--- src/rtl/ram8_arbiter_pkg.sv ---
// Shared types and sizes for the RAM8 two-port access controller.
// Optional feature macro: RAM8_ARB_RR_EN (round-robin arbitration).
package ram8_arb_pkg;

  localparam int DATA_W     = 16;
  localparam int ADDR_W     = 3;
  localparam int RAM_ADDR_W = 4;

  typedef enum logic [1:0] {
    IDLE   = 2'd0,
    ACCESS = 2'd1,
    RESP   = 2'd2
  } state_e;

  typedef enum logic {
    PORT_A = 1'b0,
    PORT_B = 1'b1
  } port_e;

endpackage

--- src/rtl/ram8_arbiter_if.sv ---
// Bus bundle between the two requesters, the controller and the RAM8 block.
// Optional feature macro: RAM8_ARB_RR_EN (affects the controller only).
interface ram8_arbiter_if;
  import ram8_arb_pkg::*;

  logic                  a_req;
  logic                  a_we;
  logic [ADDR_W-1:0]     a_addr;
  logic [DATA_W-1:0]     a_wdata;
  logic                  a_done;
  logic [DATA_W-1:0]     a_rdata;

  logic                  b_req;
  logic                  b_we;
  logic [ADDR_W-1:0]     b_addr;
  logic [DATA_W-1:0]     b_wdata;
  logic                  b_done;
  logic [DATA_W-1:0]     b_rdata;

  logic [DATA_W-1:0]     ram_inp;
  logic                  ram_load;
  logic [RAM_ADDR_W-1:0] ram_addr;
  logic [DATA_W-1:0]     ram_out;

  logic                  busy;

  // Controller side
  modport slave (
    input  a_req, a_we, a_addr, a_wdata,
    input  b_req, b_we, b_addr, b_wdata,
    input  ram_out,
    output a_done, a_rdata, b_done, b_rdata,
    output ram_inp, ram_load, ram_addr, busy
  );

  // Requester / RAM side
  modport master (
    output a_req, a_we, a_addr, a_wdata,
    output b_req, b_we, b_addr, b_wdata,
    output ram_out,
    input  a_done, a_rdata, b_done, b_rdata,
    input  ram_inp, ram_load, ram_addr, busy
  );

endinterface

--- src/rtl/ram8_arbiter_pick.sv ---
// Two-way winner selection for the RAM8 controller.
// Optional feature macro: RAM8_ARB_RR_EN selects round-robin; otherwise A has
// fixed priority and there is no pointer.
module ram8_arb_pick
  import ram8_arb_pkg::*;
(
  input  logic  i_req_a,
  input  logic  i_req_b,
`ifdef RAM8_ARB_RR_EN
  input  port_e i_ptr,
  output port_e o_ptr_next,
`endif
  input  logic  i_grant_en,
  output logic  o_gnt,
  output port_e o_win
);

  assign o_gnt = i_grant_en & (i_req_a | i_req_b);

`ifdef RAM8_ARB_RR_EN
  // Pointer names the port that wins a tie; lone requesters always win
  always_comb begin
    o_win = i_req_b ? PORT_B : PORT_A;
    if (i_req_a && i_req_b) o_win = i_ptr;
  end

  // The port just served yields priority to the other one
  assign o_ptr_next = o_gnt ? ((o_win == PORT_A) ? PORT_B : PORT_A) : i_ptr;
`else
  assign o_win = i_req_a ? PORT_A : PORT_B;
`endif

endmodule

--- src/rtl/ram8_arbiter.sv ---
// Two-port access controller for the 8x16 RAM8 block: arbitrates A/B commands,
// sequences one RAM access per grant, returns a done pulse and read data.
// Optional feature macro: RAM8_ARB_RR_EN (round-robin instead of A-priority).
module ram8_arbiter
  import ram8_arb_pkg::*;
(
  input  logic           clk,
  input  logic           rst_n,
  ram8_arbiter_if.slave  bus
);

  state_e                r_state;
  state_e                w_state_nxt;
  port_e                 r_port;
  logic                  r_we;
  logic                  w_gnt;
  port_e                 w_win;

  logic                  r_a_done;
  logic                  r_b_done;
  logic [DATA_W-1:0]     r_a_rdata;
  logic [DATA_W-1:0]     r_b_rdata;
  logic [DATA_W-1:0]     r_ram_inp;
  logic                  r_ram_load;
  logic [RAM_ADDR_W-1:0] r_ram_addr;
  logic                  r_busy;

  logic                  w_sel_we;
  logic [ADDR_W-1:0]     w_sel_addr;
  logic [DATA_W-1:0]     w_sel_wdata;

`ifdef RAM8_ARB_RR_EN
  port_e                 r_ptr;
  port_e                 w_ptr_next;

  ram8_arb_pick u_pick (
    .i_req_a    (bus.a_req),
    .i_req_b    (bus.b_req),
    .i_ptr      (r_ptr),
    .o_ptr_next (w_ptr_next),
    .i_grant_en (r_state == IDLE),
    .o_gnt      (w_gnt),
    .o_win      (w_win)
  );

  // Round-robin pointer; only moves on an actual grant
  always_ff @(posedge clk or negedge rst_n) begin
    if (!rst_n) r_ptr <= PORT_A;
    else        r_ptr <= w_ptr_next;
  end
`else
  ram8_arb_pick u_pick (
    .i_req_a    (bus.a_req),
    .i_req_b    (bus.b_req),
    .i_grant_en (r_state == IDLE),
    .o_gnt      (w_gnt),
    .o_win      (w_win)
  );
`endif

  assign w_sel_we    = (w_win == PORT_A) ? bus.a_we    : bus.b_we;
  assign w_sel_addr  = (w_win == PORT_A) ? bus.a_addr  : bus.b_addr;
  assign w_sel_wdata = (w_win == PORT_A) ? bus.a_wdata : bus.b_wdata;

  // State register
  always_ff @(posedge clk or negedge rst_n) begin
    if (!rst_n) r_state <= IDLE;
    else        r_state <= w_state_nxt;
  end

  // Next state: every grant walks IDLE -> ACCESS -> RESP -> IDLE
  always_comb begin
    w_state_nxt = r_state;
    case (r_state)
      IDLE:    if (w_gnt) w_state_nxt = ACCESS;
      ACCESS:  w_state_nxt = RESP;
      RESP:    w_state_nxt = IDLE;
      default: w_state_nxt = IDLE;
    endcase
  end

  // Registered outputs: command latched at grant, result captured at end of ACCESS
  always_ff @(posedge clk or negedge rst_n) begin
    if (!rst_n) begin
      r_port     <= PORT_A;
      r_we       <= 1'b0;
      r_a_done   <= 1'b0;
      r_b_done   <= 1'b0;
      r_a_rdata  <= '0;
      r_b_rdata  <= '0;
      r_ram_inp  <= '0;
      r_ram_load <= 1'b0;
      r_ram_addr <= '0;
      r_busy     <= 1'b0;
    end else begin
      r_a_done <= 1'b0;
      r_b_done <= 1'b0;
      case (r_state)
        IDLE: begin
          if (w_gnt) begin
            r_port     <= w_win;
            r_we       <= w_sel_we;
            r_ram_addr <= {1'b0, w_sel_addr};
            r_ram_inp  <= w_sel_wdata;
            r_ram_load <= w_sel_we;
            r_busy     <= 1'b1;
          end
        end
        ACCESS: begin
          r_ram_load <= 1'b0;
          if (!r_we) begin
            if (r_port == PORT_A) r_a_rdata <= bus.ram_out;
            else                  r_b_rdata <= bus.ram_out;
          end
          r_a_done <= (r_port == PORT_A);
          r_b_done <= (r_port == PORT_B);
        end
        RESP:    r_busy <= 1'b0;
        default: r_busy <= 1'b0;
      endcase
    end
  end

  assign bus.a_done   = r_a_done;
  assign bus.b_done   = r_b_done;
  assign bus.a_rdata  = r_a_rdata;
  assign bus.b_rdata  = r_b_rdata;
  assign bus.ram_inp  = r_ram_inp;
  assign bus.ram_load = r_ram_load;
  assign bus.ram_addr = r_ram_addr;
  assign bus.busy     = r_busy;

endmodule

--- src/flat_wrapper.sv ---
// flat-port wrapper written by rule: the top's interface ports become plain ports
module ram8_arbiter_flat import ram8_arb_pkg::*;
  (clk, rst_n, bus_a_req, bus_a_we, bus_a_addr, bus_a_wdata, bus_b_req, bus_b_we, bus_b_addr, bus_b_wdata, bus_ram_out, bus_a_done, bus_a_rdata, bus_b_done, bus_b_rdata, bus_ram_inp, bus_ram_load, bus_ram_addr, bus_busy);
  ram8_arbiter_if bus_i ();
  input  logic clk;
  input  logic rst_n;
  input wire logic [$bits(bus_i.a_req)-1:0] bus_a_req;
  input wire logic [$bits(bus_i.a_we)-1:0] bus_a_we;
  input wire logic [$bits(bus_i.a_addr)-1:0] bus_a_addr;
  input wire logic [$bits(bus_i.a_wdata)-1:0] bus_a_wdata;
  input wire logic [$bits(bus_i.b_req)-1:0] bus_b_req;
  input wire logic [$bits(bus_i.b_we)-1:0] bus_b_we;
  input wire logic [$bits(bus_i.b_addr)-1:0] bus_b_addr;
  input wire logic [$bits(bus_i.b_wdata)-1:0] bus_b_wdata;
  input wire logic [$bits(bus_i.ram_out)-1:0] bus_ram_out;
  output wire logic [$bits(bus_i.a_done)-1:0] bus_a_done;
  output wire logic [$bits(bus_i.a_rdata)-1:0] bus_a_rdata;
  output wire logic [$bits(bus_i.b_done)-1:0] bus_b_done;
  output wire logic [$bits(bus_i.b_rdata)-1:0] bus_b_rdata;
  output wire logic [$bits(bus_i.ram_inp)-1:0] bus_ram_inp;
  output wire logic [$bits(bus_i.ram_load)-1:0] bus_ram_load;
  output wire logic [$bits(bus_i.ram_addr)-1:0] bus_ram_addr;
  output wire logic [$bits(bus_i.busy)-1:0] bus_busy;
  assign bus_i.a_req = bus_a_req;
  assign bus_i.a_we = bus_a_we;
  assign bus_i.a_addr = bus_a_addr;
  assign bus_i.a_wdata = bus_a_wdata;
  assign bus_i.b_req = bus_b_req;
  assign bus_i.b_we = bus_b_we;
  assign bus_i.b_addr = bus_b_addr;
  assign bus_i.b_wdata = bus_b_wdata;
  assign bus_i.ram_out = bus_ram_out;
  assign bus_a_done = bus_i.a_done;
  assign bus_a_rdata = bus_i.a_rdata;
  assign bus_b_done = bus_i.b_done;
  assign bus_b_rdata = bus_i.b_rdata;
  assign bus_ram_inp = bus_i.ram_inp;
  assign bus_ram_load = bus_i.ram_load;
  assign bus_ram_addr = bus_i.ram_addr;
  assign bus_busy = bus_i.busy;
  ram8_arbiter u_core (.clk(clk), .rst_n(rst_n), .bus(bus_i));
endmodule
--- config.mk ---
export PLATFORM = ihp-sg13g2
export DESIGN_NAME = ram8_arbiter_flat
export DESIGN_NICKNAME = d
export VERILOG_FILES = /design/src/rtl/ram8_arbiter_pkg.sv /design/src/rtl/ram8_arbiter_if.sv /design/src/rtl/ram8_arbiter_pick.sv /design/src/rtl/ram8_arbiter.sv /design/src/flat_wrapper.sv
export SDC_FILE = /design/constraint.sdc
export NUM_CORES = 1
export LEC_CHECK = 0
export ABC_AREA = 1
export BUFFER_PORTS_ARGS = -buffer_cell sg13g2_buf_4
export CAP_MARGIN = 20
export CORE_MARGIN = 30
export CORE_UTILIZATION = 35
export CTS_CLUSTER_SIZE = 7
export DETAILED_ROUTE_END_ITERATION = 10
export PLACE_DENSITY_LB_ADDON = 0.05
export REMOVE_ABC_BUFFERS = 1
export SYNTH_ARGS = -nofsm -noshare
export SYNTH_HDL_FRONTEND = slang
export SYNTH_SLANG_ARGS = --single-unit
--- constraint.sdc ---
create_clock -name clk -period 2.56 [get_ports clk]
set_input_delay 0.64 -clock clk [delete_from_list [all_inputs] [get_ports clk]]
set_output_delay 0.64 -clock clk [all_outputs]
set_load 0.1 [all_outputs]
# After elaboration in Yosys (flattened, before gate mapping)
# Cells that the tools add are included.
[word_totals]
mem_bits_ro = 0
memories = 0
register_bits = 59
ram_bits = 0
word_cells = 37
latchBits = 0
inputBits = 60
out_inout_bits = 56
[op_classes]
shifts = 0
mux = 12
n_addsub = 0
n_mul = 0
eq_ne = 2
reduce_logical = 7
n_bitwise = 5
order_cmp = 0
div_mod_pow = 0
[ops]
columns = ["op", "n"]
rows = [
  ["2-to-1 mux 16 bit", 1],
  ["2-to-1 mux 1 bit", 6],
  ["AND reduction 2 bit", 3],
  ["AND reduction 3 bit", 2],
  ["one-hot mux 1 bit (2 select lines)", 2],
  ["one-hot mux 2 bit (2 select lines)", 1],
  ["2-to-1 mux 3 bit", 1],
  ["NOT 1 bit", 3],
  ["== test 2 x 1 -> 1 bit (second input constant)", 1],
  ["logical NOT 2 bit", 1],
  ["2-to-1 mux 2 bit", 1],
  ["!= test 2 x 1 -> 1 bit (second input constant)", 1],
  ["nonzero test 2 bit", 1],
  ["AND 1 bit", 1],
  ["OR 1 bit", 1],
]

# Logic depth before layout (Yosys ltp)
# Gate-level depths: netlist of the first run.
[logic_depth]
ltp_word = 4
mapped_depth = 7
ltp_nobuf = 6

# Modules after synthesis
# Synthesis of the first run repeated with hierarchy kept, for this count alone.
[hier_totals]
cells_unflattened = 318
hier_area_um2 = 4975.1
[modules_own_cells]
columns = ["mod", "cells_per_inst", "seq_area_each_um2", "n_inst", "area_per_inst_um2"]
rows = [
  ["ram8_arbiter", 315, 2890.3, 1, 4946.1],
  ["ram8_arb_pick", 3, 0.0, 1, 29.0],
]

# Worst setup path before layout of the first run
# OpenSTA, ideal clock, no wires.
[synth_path]
kind = "input to register"
from = "in bus_a_req"
to = "reg u_core.r_ram_addr[0], in the netlist u_core.bus.ram_addr[0]"
n_path_buf = 2
cell_stages = 7
t_arrival_ns = 1.206
t_required_ns = 2.438
path_slack_ns = 1.232
setup_ns = 0.122
path_cell_list = "buf_1 nor2_1 nor2_1 inv_1 buf_1 nand2_1 nand2_1"
[synth_via]
elab_chain_len = 3
word_cells_on_any_way = 4
cone_classes = "mux: 1; bitwise: 2; reduce/logical: 1"
[synth_rtl]
columns = ["item", "line", "source"]
rows = [
  ["from (decl)", "flat_wrapper.sv:7", "input wire logic [$bits(bus_i.a_req)-1:0] bus_a_req;"],
  ["OR 1 bit", "ram8_arbiter_pick.sv:18", "assign o_gnt = i_grant_en & (i_req_a | i_req_b);"],
  ["AND 1 bit", "ram8_arbiter_pick.sv:18", ""],
  ["AND reduction 2 bit (no source line)", "-", ""],
  ["to (signal assigned)", "ram8_arbiter.sv:103", "r_ram_addr <= {1'b0, w_sel_addr};"],
  ["to (decl)", "ram8_arbiter.sv:25", "logic [RAM_ADDR_W-1:0] r_ram_addr;"],
]
# Parallel ways exist; a longest one is shown, timed or not.
# A chain may end at the register's enable or synchronous reset.

# Worst setup path in the final report of the first run
[layout_path]
from = "reg u_core.r_a_rdata[1], in the netlist u_core.bus.a_rdata[1]"
to = "out bus_a_rdata[1]"
[layout_lines]
columns = ["item", "line", "source"]
rows = [
  ["from (decl)", "ram8_arbiter.sv:21", "logic [DATA_W-1:0] r_a_rdata;"],
  ["from (signal assigned)", "ram8_arbiter.sv:112", "if (r_port == PORT_A) r_a_rdata <= bus.ram_out;"],
  ["to (decl)", "flat_wrapper.sv:17", "output wire logic [$bits(bus_i.a_rdata)-1:0] bus_a_rdata;"],
]
# No word-level cell between the ends.

==> impl_metrics.toml, run 1 <==
[worst_setup_path]
cp.required_ns = 1.92
ff2ff_path_depth = 8
crit_fanout = 2
worst_setup_path_end_kind = "output pin"
r2r-start = "u_core.r_state[1]$_DFFE_PN0P_"
ff2ff_setup_slack_ns = 1.31
cp_num_buf_inv = 1
crit_chain = "buf_4"
cpPeakStageDelay_ns = 0.20
regToRegEndpoint = "u_core.bus.ram_inp[7]$_DFFE_PN0P_"
worst-endpoint-arrival_ns = 0.71
critPathLaunchType = "flip-flop"
slowest_stage = "dfrbpq_1"
crit_type = "reg -> out"
crit_start = "u_core.bus.a_rdata[1]$_DFFE_PN0P_"
crit_family = "flip-flops"

[sta]
maxSlewHeadroom = 0.903
skew_ns = 0.00480
hold_viol = 0
rsz0062_at_grt = "false"
setup_viol_count_final = 0
finalCritPeriodShare = 0.526
tightest_slew_ns = 0.243
drv_slew = 0
fmax_mhz = 743
fin_crit_ns = 1.35
drv_fanout = 1
setup_tns_ns = 0

[synthesis]
synthCells = 317
synth_cell_type_count = 18
synth.top_cells.by_count = "nand2_1, dfrbpq_1, inv_1"
avgSynthCellArea_um2 = 15.4
synthFlopType = "dfrbpq_1"
synth.top_cell.area_share = 0.591
ys_seq_elements = 59
synth_area_leaders = "dfrbpq_1, nand2_1, o21ai_1"
synth_seq_area_share = 0.591
yosys.cell_count.top_type = "nand2_1"
ys_warn_count = 1
syn-cell-area_um2 = 4890
yosys.area.top_type = "dfrbpq_1"

[drt]
first_pass_iters = 4
dr_total_vias = 2380
avgRoutedWirePerCell_um = 26.7
drc = 0
vias_per_cell = 5.10
dr.first_iter.drc_count = 58
ant_nets = 0
drt-total-wl_um = 12500

[power_and_ir_drop]
clock_power_share = 0.140
p_seq_frac = 0.384
p_leak_nw = 464
ir_drop_mv = 7.66
p_per_area_nw_per_um2 = 747
p_sw_frac = 0.436
internal-power_mw = 2.97
switching_power_mw = 2.29
p_comb_frac = 0.477

[die]
die_area_um2 = 31700
die_h_um = 178
dieWidth_um = 178
tap_cells = 0
io_pins = 116
placementRows = 31
core_um2 = 13800
initial_utilization = 0.355

[cts]
cts_setup_buffers = 0
cts_htree_levels = 4
cts_root_buf = "buf_4"
post_cts_hold_buffer_count = 0
cts_resized = 0
cts_tree = "done"
clk_pin_slew_ns = 0.03
clock_latency_ns = 0.33
clock_path_buffers = 2
clock-sinks = 59
cts_made_buffers = 17

[global_route]
grt_usage = 0.0545
grt_start_max_net_pins = 17
overflow = 0
grt_pass1_vias = 2670
antenna_found_initial = 0
grt_pass1_wl_um = 18500

[cells_and_area]
n_antenna_cell = 0
area_delta_synth_final_pct = 44.2
stdcell_count = 467
nets = 524
post-route-util = 0.511
layout-drive-gt1-share = 0.289

[min_path]
min_path_cells = 2
worstHoldStart = "u_core.bus.ram_addr[1]$_DFFE_PN0P_"
hp-class = "reg -> reg"
holdPathEnd = "u_core.bus.ram_addr[1]$_DFFE_PN0P_"

[run_status]
violations = "fanout limit"
outcome = "finished, violations left"

[placement]
dp.cells = 445
io_buffers = 114
gp_congestion = 0.536
place_hpwl_um = 10500

[job]
maxCapViolations = 0
[metal layers]
| layer | vias to the layer above | GRT usage | wire length (µm) |
|---|---|---|---|
| Metal1 | 1342 | - | - |
| Metal2 | 1026 | 0.117 | 6030 |
| Metal3 | 12 | 0.102 | 6380 |
| Metal4 | 0 | 0 | 74 |
| Metal5 | - | 0 | 0 |
[tightest hold or removal path, cell delays in order (launching register included)]
cell,delay [ns]
dfrbpq_1,0.18
nand2_1,0.04
nand2_1,0.04
[kinds of logic after synthesis]
| logic type | count (synthesis) | share of synthesized area |
|---|---|---|
| flops | 59 | 0.591 |
| simple gates | 190 | 0.304 |
| other cells | 1 | 0.00148 |
| buf+inv | 45 | 0.0612 |
| compound gates | 22 | 0.0416 |
[stage by stage]
step | power [mW] | instance area [µm²] | setup WS, ns | hold WS [ns]
after floorplan | 3.74 | 4720 | 0.792 | 0.266
after global placement | 4.57 | 6630 | 0.914 | 0.279
after detailed placement | 4.59 | 6630 | 0.871 | 0.281
after CTS | 5.33 | 7050 | 1.19 | 0.291
after global routing | 5.51 | 7050 | 1.15 | 0.297
final | 5.26 | 7050 | 1.21 | 0.287
[cell usage in the layout, fill, tap and decap left out]
cell type    n
nand2_1    149
a21o_1       1
a21oi_1      1
dfrbpq_1    59
nand2_2      1
tielo        1
nand3_1     17
nor2b_1      1
nand4_1     16
inv_1       30
buf_4      115
buf_2        1
nor2_2       1
buf_1       33
nor3_1       1
o21ai_1     20
buf_8       16
nor3_2       1
nor2_1       3
[registers in the layout, summed over array words and instances (netlist names)]
| register | count |
|---|---|
| u_core.bus.ram_inp | 16 |
| u_core.bus.a_rdata | 16 |
| u_core.bus.busy | 1 |
| u_core.bus.b_rdata | 16 |
| u_core.r_state | 2 |
| u_core.bus.ram_addr | 3 |
| u_core.r_we | 1 |
| u_core.bus.ram_load | 1 |
| u_core.bus.b_done | 1 |
| u_core.r_port | 1 |
| u_core.bus.a_done | 1 |
[area by class of cell]
class                      instances  area, µm²
sequential                        59       2890
tie                                1       7.26
fill                             843       6730
multi-input combinational        212       1690
clock buffer                      17        392
timing repair buffer             148       1900
inverter                          25        136
clock inverter                     5       27.2
[power groups by stage]
| stage | combinational, mW | clock, mW | sequential, mW |
|---|---|---|---|
| CTS | 2.55 | 0.753 | 2.03 |
| floorplan | 0.376 | 0 | 3.37 |
| global placement | 2.55 | 0 | 2.03 |
| finish | 2.51 | 0.736 | 2.02 |
| detailed placement | 2.55 | 0 | 2.04 |
| global route | 2.65 | 0.794 | 2.06 |
[worst max path at each step]
| stage | slack [ns] | end | cells after the start |
|---|---|---|---|
| floorplan | 0.79 | u_core.bus.ram_addr[0]$_DFFE_PN0P_ | 5 |
| finish | 1.21 | bus_a_rdata[1] | 1 |
| CTS | 1.19 | bus_ram_inp[9] | 1 |
| global route | 1.15 | u_core.bus.ram_inp[7]$_DFFE_PN0P_ | 8 |
| global placement | 0.91 | u_core.bus.ram_inp[3]$_DFFE_PN0P_ | 8 |
| detailed placement | 0.87 | u_core.bus.ram_inp[7]$_DFFE_PN0P_ | 8 |
Note: power is estimated with default switching activity, not from simulation.
==> run 2: changes to the inputs <==
Clock period 2.56 ns to 1.35 ns, I/O delays scaled along.
==> impl_metrics.toml, run 2 (synthesis gave the netlist of run 1 again) <==
[cts]
clock_path_buffers = 2
cts_made_buffers = 17
clock_latency_ns = 0.33
cts_setup_buffers = 0
post_cts_hold_buffer_count = 0
cts_tree = "done"
cts_htree_levels = 4
clk_pin_slew_ns = 0.03
clock-sinks = 59
cts_resized = 0
cts_root_buf = "buf_4"

[placement]
io_buffers = 114
gp_congestion = 0.543
place_area_um2 = 6710
place_hpwl_um = 10700
place_ws_ns = 0.171

[sta]
rsz0062_at_grt = "false"
finalCritPeriodShare = 0.805
maxSlewHeadroom = 0.899
skew_ns = 0.00330
fmax_mhz = 920
drv_fanout = 1
drv_slew = 0
tightest_slew_ns = 0.254
fin_crit_ns = 1.09
layout_setup_ws_ns = 0.263
setup_tns_ns = 0
holdWs_ns = 0.186
hold_viol = 0
setup_viol_count_final = 0

[power_and_ir_drop]
p_leak_nw = 465
p_per_area_nw_per_um2 = 1410
ir_drop_mv = 18.1
power_mw = 10.0

[cells_and_area]
area_delta_synth_final_pct = 45.8
layout_commonest_cell = "nand2_1"
nets = 531
fin_area_um2 = 7130
layout-drive-gt1-share = 0.300
layout_common_cells = "nand2_1, buf_4, dfrbpq_1, buf_1, inv_1"
fillers = 816
n_antenna_cell = 0

[drt]
first_pass_iters = 4
ant_nets = 0
avgRoutedWirePerCell_um = 26.9
dr_total_vias = 2458
vias_per_cell = 5.19
drc = 0
dr.first_iter.drc_count = 94
drt-total-wl_um = 12700

[global_route]
grt_usage = 0.0564
metal4_usage = 0
gr-usage-metal3 = 0.103
antenna_found_initial = 0
busiest_layer = "Metal2"
overflow = 0
grt_start_max_net_pins = 17
grt_pass1_vias = 2769
grtUsagemetal2 = 0.125
grt_pass1_wl_um = 19100

[worst_setup_path]
crit_path_frequent_cell = "nand2_1"
crit_cells = 8
crit_family = "buffers and inverters"
crit_chain = "inv_1 -> nand2_1 -> nor2_1 -> buf_1 -> buf_8 -> buf_1 -> nand2_1 -> nand2_1"
cpPeakStageDelay_ns = 0.22
crit_fanout = 8
worst-endpoint-arrival_ns = 1.30
worst_setup_path_end_kind = "flip-flop"
ff2ff_path_depth = 8
slowest_stage = "dfrbpq_1"
critPathLaunchType = "flip-flop"
crit_type = "reg -> reg"
cp.required_ns = 1.56
cp_num_buf_inv = 4

[run_status]
violations = "fanout limit"
outcome = "finished, violations left"

[die]
dieWidth_um = 178
die_h_um = 178
die_area_um2 = 31700
placementRows = 31
tap_cells = 0
core_um2 = 13800
io_pins = 116
initial_utilization = 0.355

[min_path]
hp-class = "in -> reg"
min_path_cells = 3

[job]
maxCapViolations = 0
==> run 2: cell types whose count changed in the layout (fill, tap and decap cells not counted), sizes merged <==
cell and change:
buf +7
==> run 2: path summary, 6_finish.rpt <==
path                       slack, ns                          startpoint                                  to
setup reg to reg                0.26       u_core.r_state[1]$_DFFE_PN0P_   u_core.bus.ram_inp[7]$_DFFE_PN0P_
setup / recovery                0.26       u_core.r_state[1]$_DFFE_PN0P_   u_core.bus.ram_inp[7]$_DFFE_PN0P_
max in group asynchronous       0.76                               rst_n           u_core.r_port$_DFFE_PN0P_
hold reg to reg                 0.29  u_core.bus.a_rdata[13]$_DFFE_PN0P_  u_core.bus.a_rdata[13]$_DFFE_PN0P_
min in group asynchronous       0.21                               rst_n   u_core.bus.a_rdata[8]$_DFFE_PN0P_
hold / removal                  0.19                     bus_ram_out[13]  u_core.bus.a_rdata[13]$_DFFE_PN0P_
==> run 2: routing by layer <==
metal   routed length, µm  up-vias
Metal5                  0        -
Metal4                 14        0
Metal3               6490        4
Metal2               6240     1095
Metal1                  -     1359
==> run 2: power breakdown <==
part	switching [mW]	internal, mW
Sequential	0.304	3.52
Clock	0.499	0.902
Combinational	3.56	1.24
Total	4.36	5.67
==> run 2: worst register-to-register path, delay by kind of cell, from the launching register on <==
kind,cells,stage delay [ns]
buffers and inverters,4,0.44
and+or+nand+nor,4,0.32
DFF,1,0.22
==> run 2: final cells by class <==
type | instances | area (µm²) | area share
repair buffers | 155 | 1980 | 0.278
clock inverters | 5 | 27.2 | 0.00382
clock buffers | 17 | 392 | 0.0550
flip-flops and latches | 59 | 2890 | 0.406
tie cells | 1 | 7.26 | 0.00102
multi-input cells | 212 | 1690 | 0.237
inverters | 25 | 136 | 0.0191
==> run 2: per-stage QoR <==
step | util | std cells
2_1_floorplan | - | 297
3_3_place_gp | 0.487 | 452
3_5_place_dp | 0.487 | 452
4_1_cts | 0.517 | 474
5_1_grt | 0.517 | 474
6_report | 0.517 | 474
==> run 3: changes to the inputs <==
Clock period 1.35 ns to 1.1 ns, I/O delays scaled along.
==> impl_metrics.toml, run 3 (synthesis gave the netlist of run 1 again) <==
[sta]
setup_viol_count_final = 0
finalCritPeriodShare = 0.897
layout_setup_ws_ns = 0.114
fmax_mhz = 1010
setup_tns_ns = 0
tightest_slew_ns = 0.226
skew_ns = 0.00377
fin_crit_ns = 0.986
hold_viol = 0
drv_fanout = 1
drv_slew = 0
rsz0062_at_grt = "false"
maxSlewHeadroom = 0.910
holdWs_ns = 0.120

[global_route]
grt_pass1_vias = 2700
grt_start_max_net_pins = 17
overflow = 0
grt_usage = 0.0559
grt_pass1_wl_um = 18900
antenna_found_initial = 0

[cts]
clock-sinks = 59
clock_latency_ns = 0.33
post_cts_hold_buffer_count = 0
clk_pin_slew_ns = 0.03
cts_tree = "done"
clock_path_buffers = 2
cts_made_buffers = 17
cts_root_buf = "buf_4"
cts_htree_levels = 4

[min_path]
hp-class = "in -> reg"

[placement]
gp_congestion = 0.537
place_ws_ns = -0.0116
io_buffers = 114
place_hpwl_um = 10700
place_area_um2 = 6790

[worst_setup_path]
worst_setup_path_end_kind = "output pin"
crit_type = "reg -> out"
cp.required_ns = 0.82
cp_num_buf_inv = 1
crit_chain = "buf_4"
crit_family = "flip-flops"
cpPeakStageDelay_ns = 0.20
crit_fanout = 2
worst-endpoint-arrival_ns = 0.71
critPathLaunchType = "flip-flop"
slowest_stage = "dfrbpq_1"

[cells_and_area]
layout-drive-gt1-share = 0.310
layout_common_cells = "nand2_1, buf_4, dfrbpq_1, inv_1, buf_1"
area_delta_synth_final_pct = 47.6
fin_area_um2 = 7210
layout_commonest_cell = "nand2_1"
n_antenna_cell = 0
nets = 534

[die]
core_um2 = 13800
die_area_um2 = 31700
initial_utilization = 0.355
dieWidth_um = 178
placementRows = 31
io_pins = 116
die_h_um = 178
tap_cells = 0

[power_and_ir_drop]
power_mw = 12.4
p_leak_nw = 459
ir_drop_mv = 27.4
p_per_area_nw_per_um2 = 1720

[job]
maxCapViolations = 0

[run_status]
outcome = "finished, violations left"
violations = "fanout limit"

[drt]
drt-total-wl_um = 12800
drc = 0
dr_total_vias = 2459
first_pass_iters = 4
ant_nets = 0
vias_per_cell = 5.16
dr.first_iter.drc_count = 64
avgRoutedWirePerCell_um = 26.9
run 3: cell types whose count changed in the layout (fill, tap and decap cells not counted):
cell   before  now
buf_1      33   30
buf_8      17   20
buf_2       7    8
buf_4     115  117
run 3: report_power, final:
part	total (mW)	switching, mW	internal, mW
combinational	6.01	4.41	1.60
sequential	4.69	0.368	4.33
clock	1.72	0.613	1.11
total	12.4	5.39	7.04
run 3: timing repair:
action	CTS	global route
setup buffers	0	0
resized for setup	0	1
endpoints found under the setup margin	0	8
run 3: through the flow:
| step | cells | util |
|---|---|---|
| floorplan | 297 | - |
| global placement | 453 | 0.492 |
| detailed placement | 455 | 0.493 |
| CTS | 477 | 0.523 |
| global route | 477 | 0.523 |
| finish | 477 | 0.523 |
run 3: worst paths after layout:
path                                                     from                           endpoint  slack, ns  cells after the start
max in group asynchronous                               rst_n  u_core.bus.ram_inp[1]$_DFFE_PN0P_       0.64                      3
hold / removal                                 bus_ram_out[7]  u_core.bus.a_rdata[7]$_DFFE_PN0P_       0.12                      3
setup / recovery           u_core.bus.b_rdata[13]$_DFFE_PN0P_                    bus_b_rdata[13]       0.11                      1
min in group asynchronous                               rst_n  u_core.bus.b_rdata[9]$_DFFE_PN0P_       0.16                      1
setup reg to reg                u_core.r_state[1]$_DFFE_PN0P_  u_core.bus.ram_inp[2]$_DFFE_PN0P_       0.12                      7
hold reg to reg             u_core.bus.ram_inp[5]$_DFFE_PN0P_  u_core.bus.ram_inp[5]$_DFFE_PN0P_       0.29                      2
run 3: final cells by class:
| cell class | count | area, µm² |
|---|---|---|
| timing repair buffer | 158 | 2070 |
| fill | 821 | 6570 |
| clock buffer | 17 | 392 |
| multi-input combinational | 212 | 1690 |
| inverter | 25 | 136 |
| tie | 1 | 7.26 |
| sequential | 59 | 2890 |
| clock inverter | 5 | 27.2 |
run 3: per-layer routing:
layer	vias up	GRT usage	wire, µm
Metal3	15	0.0996	6380
Metal5	-	0	1
Metal2	1075	0.126	6400
Metal4	2	0	44
Metal1	1367	-	-
run 3: worst reg2reg max path, stage delays in order, from the launching register on:
cell      delay [ns]
dfrbpq_1        0.22
inv_1           0.08
nand2_1         0.08
nor2_1          0.08
buf_2           0.14
buf_2           0.15
nand2_1         0.07
nand2_1         0.04
